### config.mk
export PLATFORM = asap7
export DESIGN_NAME = score_bcd_counter
export DESIGN_NICKNAME = d
export VERILOG_FILES = /design/src/rtl/score_bcd_counter.sv
export SDC_FILE = /design/constraint.sdc
export NUM_CORES = 1
export LEC_CHECK = 0
export BUFFER_PORTS_ARGS = -buffer_cell BUFx2_ASAP7_75t_R
export CELL_PAD_IN_SITES_DETAIL_PLACEMENT = 1
export CELL_PAD_IN_SITES_GLOBAL_PLACEMENT = 2
export CORE_MARGIN = 1
export CORE_UTILIZATION = 29
export CORNER = BC
export DETAILED_ROUTE_END_ITERATION = 6
export PLACE_DENSITY_LB_ADDON = 0.15
export REMOVE_ABC_BUFFERS = 1
export SLEW_MARGIN = 30
export SYNTH_ARGS = -nofsm -noshare
export SYNTH_HDL_FRONTEND = slang
export SYNTH_SLANG_ARGS = --single-unit
### constraint.sdc
# times in ps, capacitances in fF
create_clock -name clk -period 530 [get_ports clk]
set_clock_uncertainty 20 [all_clocks]
set_input_delay 26.5 -clock clk [delete_from_list [all_inputs] [get_ports clk]]
set_output_delay 26.5 -clock clk [all_outputs]
set_load 0.5 [all_outputs]
### src/rtl/score_bcd_counter.sv
// Saturating two-digit BCD score fed by edge-detected point strobes; awards are queued and applied one count per clock.
// Optional HIGH_SCORE_EN adds a high-score register (hi_ones/hi_tens) updated on clear and when score_max rises.
module score_bcd_counter #(
  parameter int MAX_SCORE = 99,
  parameter int PEND_W    = 4
) (
  input  logic       clk,
  input  logic       reset,
  input  logic       point_in,
  input  logic [3:0] add_val,
  input  logic       clear,
  output logic [3:0] bcd_ones,
  output logic [3:0] bcd_tens,
  output logic       busy,
  output logic       score_max
`ifdef HIGH_SCORE_EN
  ,
  output logic [3:0] hi_ones,
  output logic [3:0] hi_tens
`endif
);

  localparam logic [3:0] MAX_TENS = 4'(MAX_SCORE / 10);
  localparam logic [3:0] MAX_ONES = 4'(MAX_SCORE % 10);
  localparam int         SUM_W    = ((PEND_W > 4) ? PEND_W : 4) + 1;
  localparam logic [SUM_W-1:0] PEND_SAT = SUM_W'((2 ** PEND_W) - 1);

  typedef enum logic {ST_IDLE, ST_COUNT} state_t;

  state_t            r_state;
  logic              r_point_q;
  logic [PEND_W-1:0] r_pend;
  logic [3:0]        r_ones;
  logic [3:0]        r_tens;
  logic              r_score_max;

  logic              w_event;
  logic              w_at_max;
  logic              w_dec;
  logic [3:0]        w_ones_next;
  logic [3:0]        w_tens_next;
  logic              w_next_max;
  logic [SUM_W-1:0]  w_pend_sum;
  logic [PEND_W-1:0] w_pend_sat;
  logic [PEND_W-1:0] w_pend_next;

  assign w_event  = point_in & ~r_point_q;
  assign w_at_max = (r_tens == MAX_TENS) && (r_ones == MAX_ONES);
  assign w_dec    = (r_pend != '0) && !w_at_max;

  always_comb begin
    w_ones_next = r_ones;
    w_tens_next = r_tens;
    if (w_dec) begin
      if (r_ones == 4'd9) begin
        w_ones_next = 4'd0;
        w_tens_next = r_tens + 4'd1;
      end else begin
        w_ones_next = r_ones + 4'd1;
      end
    end
  end

  assign w_next_max = (w_tens_next == MAX_TENS) && (w_ones_next == MAX_ONES);

  // Decrement and award land in the same cycle; the sum clamps instead of wrapping.
  assign w_pend_sum  = SUM_W'(r_pend) - SUM_W'(w_dec)
                     + (w_event ? SUM_W'(add_val) : SUM_W'(0));
  assign w_pend_sat  = (w_pend_sum > PEND_SAT) ? {PEND_W{1'b1}} : w_pend_sum[PEND_W-1:0];
  assign w_pend_next = (w_at_max || w_next_max) ? '0 : w_pend_sat;

  always_ff @(posedge clk or negedge reset) begin
    if (!reset) begin
      r_state     <= ST_IDLE;
      r_point_q   <= 1'b0;
      r_pend      <= '0;
      r_ones      <= 4'd0;
      r_tens      <= 4'd0;
      r_score_max <= 1'b0;
    end else begin
      r_point_q <= point_in;
      if (clear) begin
        r_state     <= ST_IDLE;
        r_pend      <= '0;
        r_ones      <= 4'd0;
        r_tens      <= 4'd0;
        r_score_max <= 1'b0;
      end else begin
        r_pend      <= w_pend_next;
        r_ones      <= w_ones_next;
        r_tens      <= w_tens_next;
        r_score_max <= w_next_max;
        case (r_state)
          ST_IDLE:  if (w_pend_next != '0) r_state <= ST_COUNT;
          ST_COUNT: if (w_pend_next == '0) r_state <= ST_IDLE;
          default:  r_state <= ST_IDLE;
        endcase
      end
    end
  end

  assign bcd_ones  = r_ones;
  assign bcd_tens  = r_tens;
  assign busy      = (r_state == ST_COUNT);
  assign score_max = r_score_max;

`ifdef HIGH_SCORE_EN
  logic [3:0] r_hi_ones;
  logic [3:0] r_hi_tens;
  logic       w_cur_gt;
  logic       w_max_rise;

  // Tens decide first; ones only break a tie.
  assign w_cur_gt   = (r_tens > r_hi_tens) || ((r_tens == r_hi_tens) && (r_ones > r_hi_ones));
  assign w_max_rise = !clear && w_next_max && !r_score_max;

  always_ff @(posedge clk or negedge reset) begin
    if (!reset) begin
      r_hi_ones <= 4'd0;
      r_hi_tens <= 4'd0;
    end else if (clear && w_cur_gt) begin
      r_hi_ones <= r_ones;
      r_hi_tens <= r_tens;
    end else if (w_max_rise) begin
      r_hi_ones <= w_ones_next;
      r_hi_tens <= w_tens_next;
    end
  end

  assign hi_ones = r_hi_ones;
  assign hi_tens = r_hi_tens;
`endif

endmodule

==> impl_summary.txt, run 1 <==
----------------------------------------------------
[Routing]
  Total length of routed M4 wires ... 24 um
  M3 WL ... 119 um
  Detailed-route wire length per cell ... 1.39 um
  Routed wire length ... 276 um
  Routed Antenna Nets ... 0
  Detail-routed via count per cell ... 5.12
  Via count of the routed design ... 1,014
  Detailed-routing wirelength on M2 ... 124 um
  DRC violations left ... 0
  Detailed Route Iter0 Violations ... 27
  Number of detailed-routing iterations run before antenna repair ... 2

[CTS]
  Post-cts repair resize count ... 0
  CTS tree ... done
  Number of levels in the clock H-tree ... 1
  Clk Tree Root Cell ... BUFx2
  Number of buffers created by CTS ... 3
  Total setup buffers inserted after CTS ... 0
  # clock sinks ... 15
  Maximum number of buffers from clock root to sink ... 2
  Clock transition at the registers of the reported paths ... 22 ps
  Worst skew pair latency ... 33 ps
  Number of buffers inserted for hold repair after clock tree synthesis ... 8

[Finish]
  Synthesis-to-finish area growth ... 29.0%
  Most common cell after layout, fill and taps aside ... BUFx2
  Post-layout nets ... 159
  Final cell utilization of the core ... 39.7%
  Number of standard cells in the final layout excluding fillers ... 198
  Ratio of cells with drive above 1 in the final layout ... 49.3%
  Number of diodes added for antenna fixing ... 0
  Most frequent cells in the layout ... BUFx2 (29), INVx1 (17), DFFASRHQNx1 (15), TIEHIx1 (15)

[Global routing]
  Via count of the first global-routing pass ... 1,006
  Global Route Usage Sum ... 4.44%
  Global-route congestion overflow total ... 0
  Largest net degree at the start of global routing ... 16
  Global-route wire length before repair ... 447 um

[Floorplan]
  Die Width ... 9.09 um
  Die Span Y ... 9.09 um
  Number of placed I/O pins ... 18
  Area of the core ... 47.4 um2
  Die Outline Area ... 82.6 um2
  Initial standard-cell utilization of the core ... 30.8%
  Cell row count ... 25

[Outcome]
  Status ... complete, no violations

[Synthesis]
  Gate count of the mapped netlist ... 106
  Mean instance size in the synthesized netlist ... 0.138 um2
  Post-synthesis sequential area ratio ... 39.0%
  Synthesized cell area ... 14.6 um2
  Number of warnings reported in the yosys synthesis log ... 1
  Library cells used by synthesis ... 30
  Number of flip-flops and latches in the synthesized netlist ... 15

[Setup path]
  Kind of start point of the critical path ... flop
  Crit-path slowest cell ... DFFASRHQNx1
  Dominant delay contributor by cell family on the critical path ... XOR/XNOR gates
  Buffers plus inverters on the worst setup path ... 2
  Critical path capture point type ... flop
  Arrival time reported for the critical path endpoint ... 356 ps
  Data required time at the worst endpoint ... 531 ps
  Cell chain of the critical path ... INVx2 > OR4x1 > OAI21x1 > XOR2x2 > OR2x2 > FAx1 > INVx1 > FAx1 > XOR2x2 > XNOR2x2 > XNOR2x2 > OR2x2 > OA31x2
  Worst setup path category ... flop to flop
  Worst stage delay on the critical path ... 52 ps
  Largest fanout of any net on the critical path ... 4

[Timing]
  Maximum achievable frequency ... 2810 MHz
  Tcrit/Tclk final ... 67.0%
  # setup viols final ... 0
  Count of final hold-check violations ... 0
  Number of max-slew violations in the final report ... 0
  Max-slew headroom ... 83.7%
  Setup repair after global routing missed its margin ... false
  Post-layout min period ... 355 ps
  Minimum setup slack in the final design ... 175 ps
  Fin Setup TNS ... 0 ps
  Worst Max-Slew Pin Slew ... 52.2 ps

[Power]
  Power per standard cell area ... 12,100 mW/mm2
  Leakage ... 10.2 nW
  Tot Pwr ... 0.000227 W
  Worst voltage drop across the vdd grid ... 1.80 mV

[Flow run]
  Max-cap violations ... 0

[Placement]
  HPWL after DPL ... 219 um
  Worst slack, placed ... 175 ps
  Count of buffers inserted at the top-level ports ... 17
  Inst Count DP ... 185
  Global placer's final weighted congestion ... 0.489

[Hold path]
  Worst Hold Class ... input port to async pin

----------------------------------------------------
## cell usage after synthesis
cell type,instances,area (um2)
INVx2,3,0.175
NOR2x1,6,0.525
AO22x1,1,0.131
AND2x2,6,0.525
OR4x2,2,0.233
AOI211x1,1,0.175
AO21x1,3,0.262
XOR2x2,3,0.481
OR3x1,1,0.0875
OR3x4,3,0.394
MAJx2,1,0.131
OR3x2,3,0.306
BUFx4f,1,0.117
OA211x2,2,0.233
AND4x2,1,0.117
OA21x2,7,0.714
AND4x1,1,0.102
OR2x2,4,0.350
OR4x1,2,0.204
AND3x1,6,0.525
TIEHIx1,1,0.0437
FAx1,2,0.408
OA31x2,1,0.219
BUFx2,1,0.0729
NAND2x1,3,0.262
DFFASRHQNx1,15,5.69
OR5x1,1,0.117
OAI21x1,1,0.117
XNOR2x2,7,1.12
INVx1,17,0.744
## area by class of cell
class,count,area [um2]
tie cells,15,0.656
inverters,20,0.919
repair buffers,26,1.90
flip-flops and latches,15,5.69
fillers,314,28.6
well taps,50,1.46
multi-input cells,68,7.74
clock buffers,4,0.452
## layer usage
layer / global-route usage [%] / share of wire [%]
M2: 10.6 / 45
M3: 7.62 / 43
M4: 1.96 / 8.7
M5: 1.68 / 2.5
M6: 0 / 0
M7: 0 / 0
## worst paths after layout
| kind | to | start | cells after the start | slack, ps |
|---|---|---|---|---|
| worst min register to register | bcd_tens[1]$_DFF_PN0_ | bcd_tens[1]$_DFF_PN0_ | 2 | 33 |
| worst max-delay path | busy$_DFF_PN0_ | bcd_tens[1]$_DFF_PN0_ | 13 | 175 |
| max in group asynchronous | bcd_tens[0]$_DFF_PN0_ | reset | 4 | 466 |
| worst min-delay path | r_pend[3]$_DFF_PN0_ | reset | 4 | 10 |
| min in group clk | r_point_q$_DFF_PN0_ | point_in | 4 | 11 |
| worst max register to register | busy$_DFF_PN0_ | bcd_tens[1]$_DFF_PN0_ | 13 | 175 |
## through the flow
step	hold slack, ps	instance area (um2)
global placement	11.6	17.7
floorplan	-10.4	15.0
CTS	0.350	18.7
global route	9.35	18.8
detailed placement	11.7	17.7
finish	10.5	18.8
## worst min-delay path, stage by stage
cell and delay (ps):
BUFx2 10, BUFx2 11, BUFx2 12, BUFx2 29
## state kept, by name, summed over array words and instances, names as in the netlist
signal / cells
r_point_q: 1
score_max: 1
busy: 1
r_pend: 4
bcd_ones: 4
bcd_tens: 4
## cell families after synthesis
kind of cell               Yosys count  share of synthesized area [%]
xor gates and xnor gates            10                           11.0
AOI/OAI and AO/OA                   16                           12.7
and+or+nand+nor                     39                           25.7
buffers and inverters               22                           7.60
DFF                                 15                           39.0
adders and majority gates            3                           3.70
other                                1                          0.300
## power breakdown
part | total, W | switching [W] | internal, W | leakage [nW]
clock network | 0.0000354 | 0.0000151 | 0.0000203 | 0.359
logic | 0.000134 | 0.0000563 | 0.0000776 | 8.26
registers | 0.0000581 | 0.0000132 | 0.0000449 | 1.60
total | 0.000227 | 0.0000846 | 0.000143 | 10.2
No activity file was read; power rests on OpenSTA's default activity.
==> run 2, diff against run 1 <==
--- a/config.mk
+++ b/config.mk
@@ -5,6 +5,7 @@
 export SDC_FILE = /design/constraint.sdc
 export NUM_CORES = 1
 export LEC_CHECK = 0
+export ABC_AREA = 1
 export BUFFER_PORTS_ARGS = -buffer_cell BUFx2_ASAP7_75t_R
 export CELL_PAD_IN_SITES_DETAIL_PLACEMENT = 1
 export CELL_PAD_IN_SITES_GLOBAL_PLACEMENT = 2
==> constraint.sdc (replaced) <==
# times in ps, capacitances in fF
create_clock -name clk -period 340 [get_ports clk]
set_clock_uncertainty 20 [all_clocks]
set_input_delay 17 -clock clk [delete_from_list [all_inputs] [get_ports clk]]
set_output_delay 17 -clock clk [all_outputs]
set_load 0.5 [all_outputs]
==> impl_summary.txt, run 2 <==
----------------------------------------------------
[Setup path]
  Worst R2R End ... busy$_DFF_PN0_
  Buffers plus inverters on the worst setup path ... 3
  Arrival time reported for the critical path endpoint ... 325 ps
  Worst setup path category ... flop to flop
  Cell chain of the critical path ... INVx5 > NOR2x2 > NAND2x2 > OAI21x1 > XOR2x2 > OR2x2 > FAx1 > INVx1 > NAND2x1 > AOI21x1 > OAI21x1 > NAND2x1 > OAI21x1 > OAI22x1 > AOI21x1 > BUFx2
  Dominant delay contributor by cell family on the critical path ... simple AND/OR/NAND/NOR gates
  Crit-path slowest cell ... DFFASRHQNx1
  Register-to-Register Path Depth ... 16
  Worst stage delay on the critical path ... 63 ps
  Most frequent cell on the critical path ... OAI21x1
  Largest fanout of any net on the critical path ... 6
  Critical path capture point type ... flop
  Reg2reg setup slack ... 17 ps
  Kind of start point of the critical path ... flop
  Data required time at the worst endpoint ... 342 ps
  Worst R2R Start ... bcd_ones[1]$_DFF_PN0_

[Timing]
  Maximum achievable frequency ... 3100 MHz
  Minimum setup slack in the final design ... 17.5 ps
  Count of final hold-check violations ... 0
  Number of max-slew violations in the final report ... 0
  Worst Max-Slew Pin Slew ... 57.1 ps
  Post-layout min period ... 323 ps
  Max-slew headroom ... 82.2%
  Fin Setup TNS ... 0 ps
  Setup repair after global routing missed its margin ... false
  Tcrit/Tclk final ... 94.9%
  # setup viols final ... 0

[Global routing]
  Global-route wire length before repair ... 575 um
  Global routing M3 resource utilization ... 9.34%
  Peak-usage layer in the global routing report ... M2
  Via count of the first global-routing pass ... 1,197
  Global routing M4 resource utilization ... 1.83%
  Global Route Usage Sum ... 4.62%
  M2 layer usage reported by global route ... 10.7%
  Global-route congestion overflow total ... 0
  Largest net degree at the start of global routing ... 16

[Routing]
  Number of detailed-routing iterations run before antenna repair ... 2
  Routed Antenna Nets ... 0
  Detailed Route Iter0 Violations ... 6
  Via count of the routed design ... 1,199
  Routed wire length ... 342 um
  Detailed-route wire length per cell ... 1.47 um
  Detail-routed via count per cell ... 5.15
  DRC violations left ... 0

[Synthesis]
  Library cells used by synthesis ... 30
  Yosys top cell area share ... 31.7%
  Number of warnings reported in the yosys synthesis log ... 1
  Number of flip-flops and latches in the synthesized netlist ... 15
  Gate count of the mapped netlist ... 130
  Post-synthesis sequential area ratio ... 31.7%
  Synthesized cell area ... 17.9 um2
  Post-synth ARST share ... 100%
  Cell type contributing the most total cell area after synthesis ... DFFASRHQNx1
  Commonest cells post-synth ... DFFASRHQNx1 (15), NAND2x1 (14), NOR2x1 (14)
  Top-count cell post-synth ... DFFASRHQNx1
  Mean instance size in the synthesized netlist ... 0.138 um2
  Leading post-synthesis cells by cell area ... DFFASRHQNx1 (32%), NAND2x2 (7.3%), NAND2x1 (6.8%)
  Primary FF master, synth ... DFFASRHQNx1

[Floorplan]
  Die Span Y ... 9.86 um
  Number of placed I/O pins ... 18
  Area of the core ... 59.2 um2
  Cell row count ... 28
  Die Width ... 9.86 um
  Initial standard-cell utilization of the core ... 30.3%
  Die Outline Area ... 97.3 um2

[CTS]
  # clock sinks ... 15
  Number of levels in the clock H-tree ... 1
  CTS tree ... done
  Maximum number of buffers from clock root to sink ... 2
  Number of buffers created by CTS ... 3
  Clk Tree Root Cell ... BUFx2
  Total setup buffers inserted after CTS ... 0
  Clock transition at the registers of the reported paths ... 24 ps
  Worst skew pair latency ... 34 ps

[Finish]
  Post-layout nets ... 188
  Ratio of cells with drive above 1 in the final layout ... 45.2%
  Area of the multi-input gates ... 10.9 um2
  Final cell utilization of the core ... 38.1%
  Number of diodes added for antenna fixing ... 0
  Fillers ... 378
  Most common cell after layout, fill and taps aside ... BUFx2
  Synthesis-to-finish area growth ... 25.9%
  Footprint of the flip-flops and latches ... 5.69 um2
  Number of standard cells in the final layout excluding fillers ... 233
  Most frequent cells in the layout ... BUFx2 (31), DFFASRHQNx1 (15), TIEHIx1 (15)

[Power]
  Cell-internal power ... 0.000231 W
  P_sw ... 0.000203 W
  Worst voltage drop across the vdd grid ... 3.14 mV
  Power per standard cell area ... 19,200 mW/mm2
  Fraction of power spent switching nets ... 46.7%
  Share of total power in sequential cells ... 21.2%
  Leakage ... 12.1 nW
  Clk network pwr share ... 9.1%
  Comb power frac ... 69.8%

[Flow run]
  Max-cap violations ... 0

[Outcome]
  Status ... complete, no violations

[Placement]
  HPWL after DPL ... 281 um
  Global placer's final weighted congestion ... 0.514
  Count of buffers inserted at the top-level ports ... 17
  Worst slack, placed ... 30.6 ps
  Inst Count DP ... 218

[Hold path]
  Worst Hold Class ... input port to async pin

----------------------------------------------------
## run 2: cell types whose count changed after synthesis, moves of 5 or more
| cell | delta |
|---|---|
| OA21x2 | -5 |
| NOR2x1 | +8 |
| NAND2x1 | +11 |
| NAND2x2 | +9 |
| INVx1 | -6 |
## run 2: repair_timing
action / CTS / global route
resized for setup: 0 / 0
endpoints found under the hold margin: 19 / 0
hold buffers: 11 / 0
## run 2: worst max path at each step
stage | from | endpoint | cells past startpoint
finish | bcd_ones[1]$_DFF_PN0_ | busy$_DFF_PN0_ | 16
global route | bcd_ones[1]$_DFF_PN0_ | busy$_DFF_PN0_ | 16
CTS | bcd_ones[1]$_DFF_PN0_ | busy$_DFF_PN0_ | 16
detailed placement | bcd_ones[1]$_DFF_PN0_ | r_pend[3]$_DFF_PN0_ | 14
global placement | bcd_ones[1]$_DFF_PN0_ | busy$_DFF_PN0_ | 15
floorplan | bcd_ones[1]$_DFF_PN0_ | r_pend[3]$_DFF_PN0_ | 14
## run 2: cell families after synthesis
logic type,share of synthesized area [%]
AND/OR/NAND/NOR,35.6
AO/OA/AOI/OAI,14.1
other,0.244
adder cells (fa/ha/maj),2.28
XOR/XNOR,8.94
flip-flops,31.7
buffers and inverters,7.07
## run 2: layout make-up
cell class              count  share of cell area [%]
well taps                  56                    7.24
inverters                  18                    4.26
repair buffers             32                    10.6
flip-flops and latches     15                    25.2
clock inverters             1                   0.388
clock buffers               3                   0.969
tie cells                  15                    2.91
multi-input cells          93                    48.4
## run 2: stage by stage
| step | total power, W | area [um2] | hold WS (ps) |
|---|---|---|---|
| detailed placement | 0.000395 | 21.5 | 1.36 |
| finish | 0.000434 | 22.6 | 1.90 |
| global route | 0.000454 | 22.6 | 3.50 |
| CTS | 0.000438 | 22.6 | 2.04 |
| floorplan | 0.000356 | 18.2 | -19.9 |
| global placement | 0.000395 | 21.5 | 1.29 |
## run 2: per-layer routing
layer  wire length (um)  vias up
M4                   20        8
M1                    -      484
M6                    0        0
M2                  146      669
M5                    4        0
M3                  170       38
M7                    0        -
## run 2: worst reg2reg max path, stage delays in order (launching register included)
cell,delay [ps]
DFFASRHQNx1,63
INVx5,15
NOR2x2,10
NAND2x2,12
OAI21x1,10
XOR2x2,23
OR2x2,19
FAx1,17
INVx1,19
NAND2x1,17
AOI21x1,11
OAI21x1,14
NAND2x1,16
OAI21x1,11
OAI22x1,11
AOI21x1,10
BUFx2,14
## run 2: power by group through the flow
stage	Combinational (W)	Sequential, W	Clock [W]
final	0.000303	0.0000919	0.0000395
after global routing	0.000317	0.0000939	0.0000421
after CTS	0.000306	0.0000925	0.0000402
after detailed placement	0.000301	0.0000942	0
after global placement	0.000301	0.0000939	0
after floorplan	0.000262	0.0000942	0
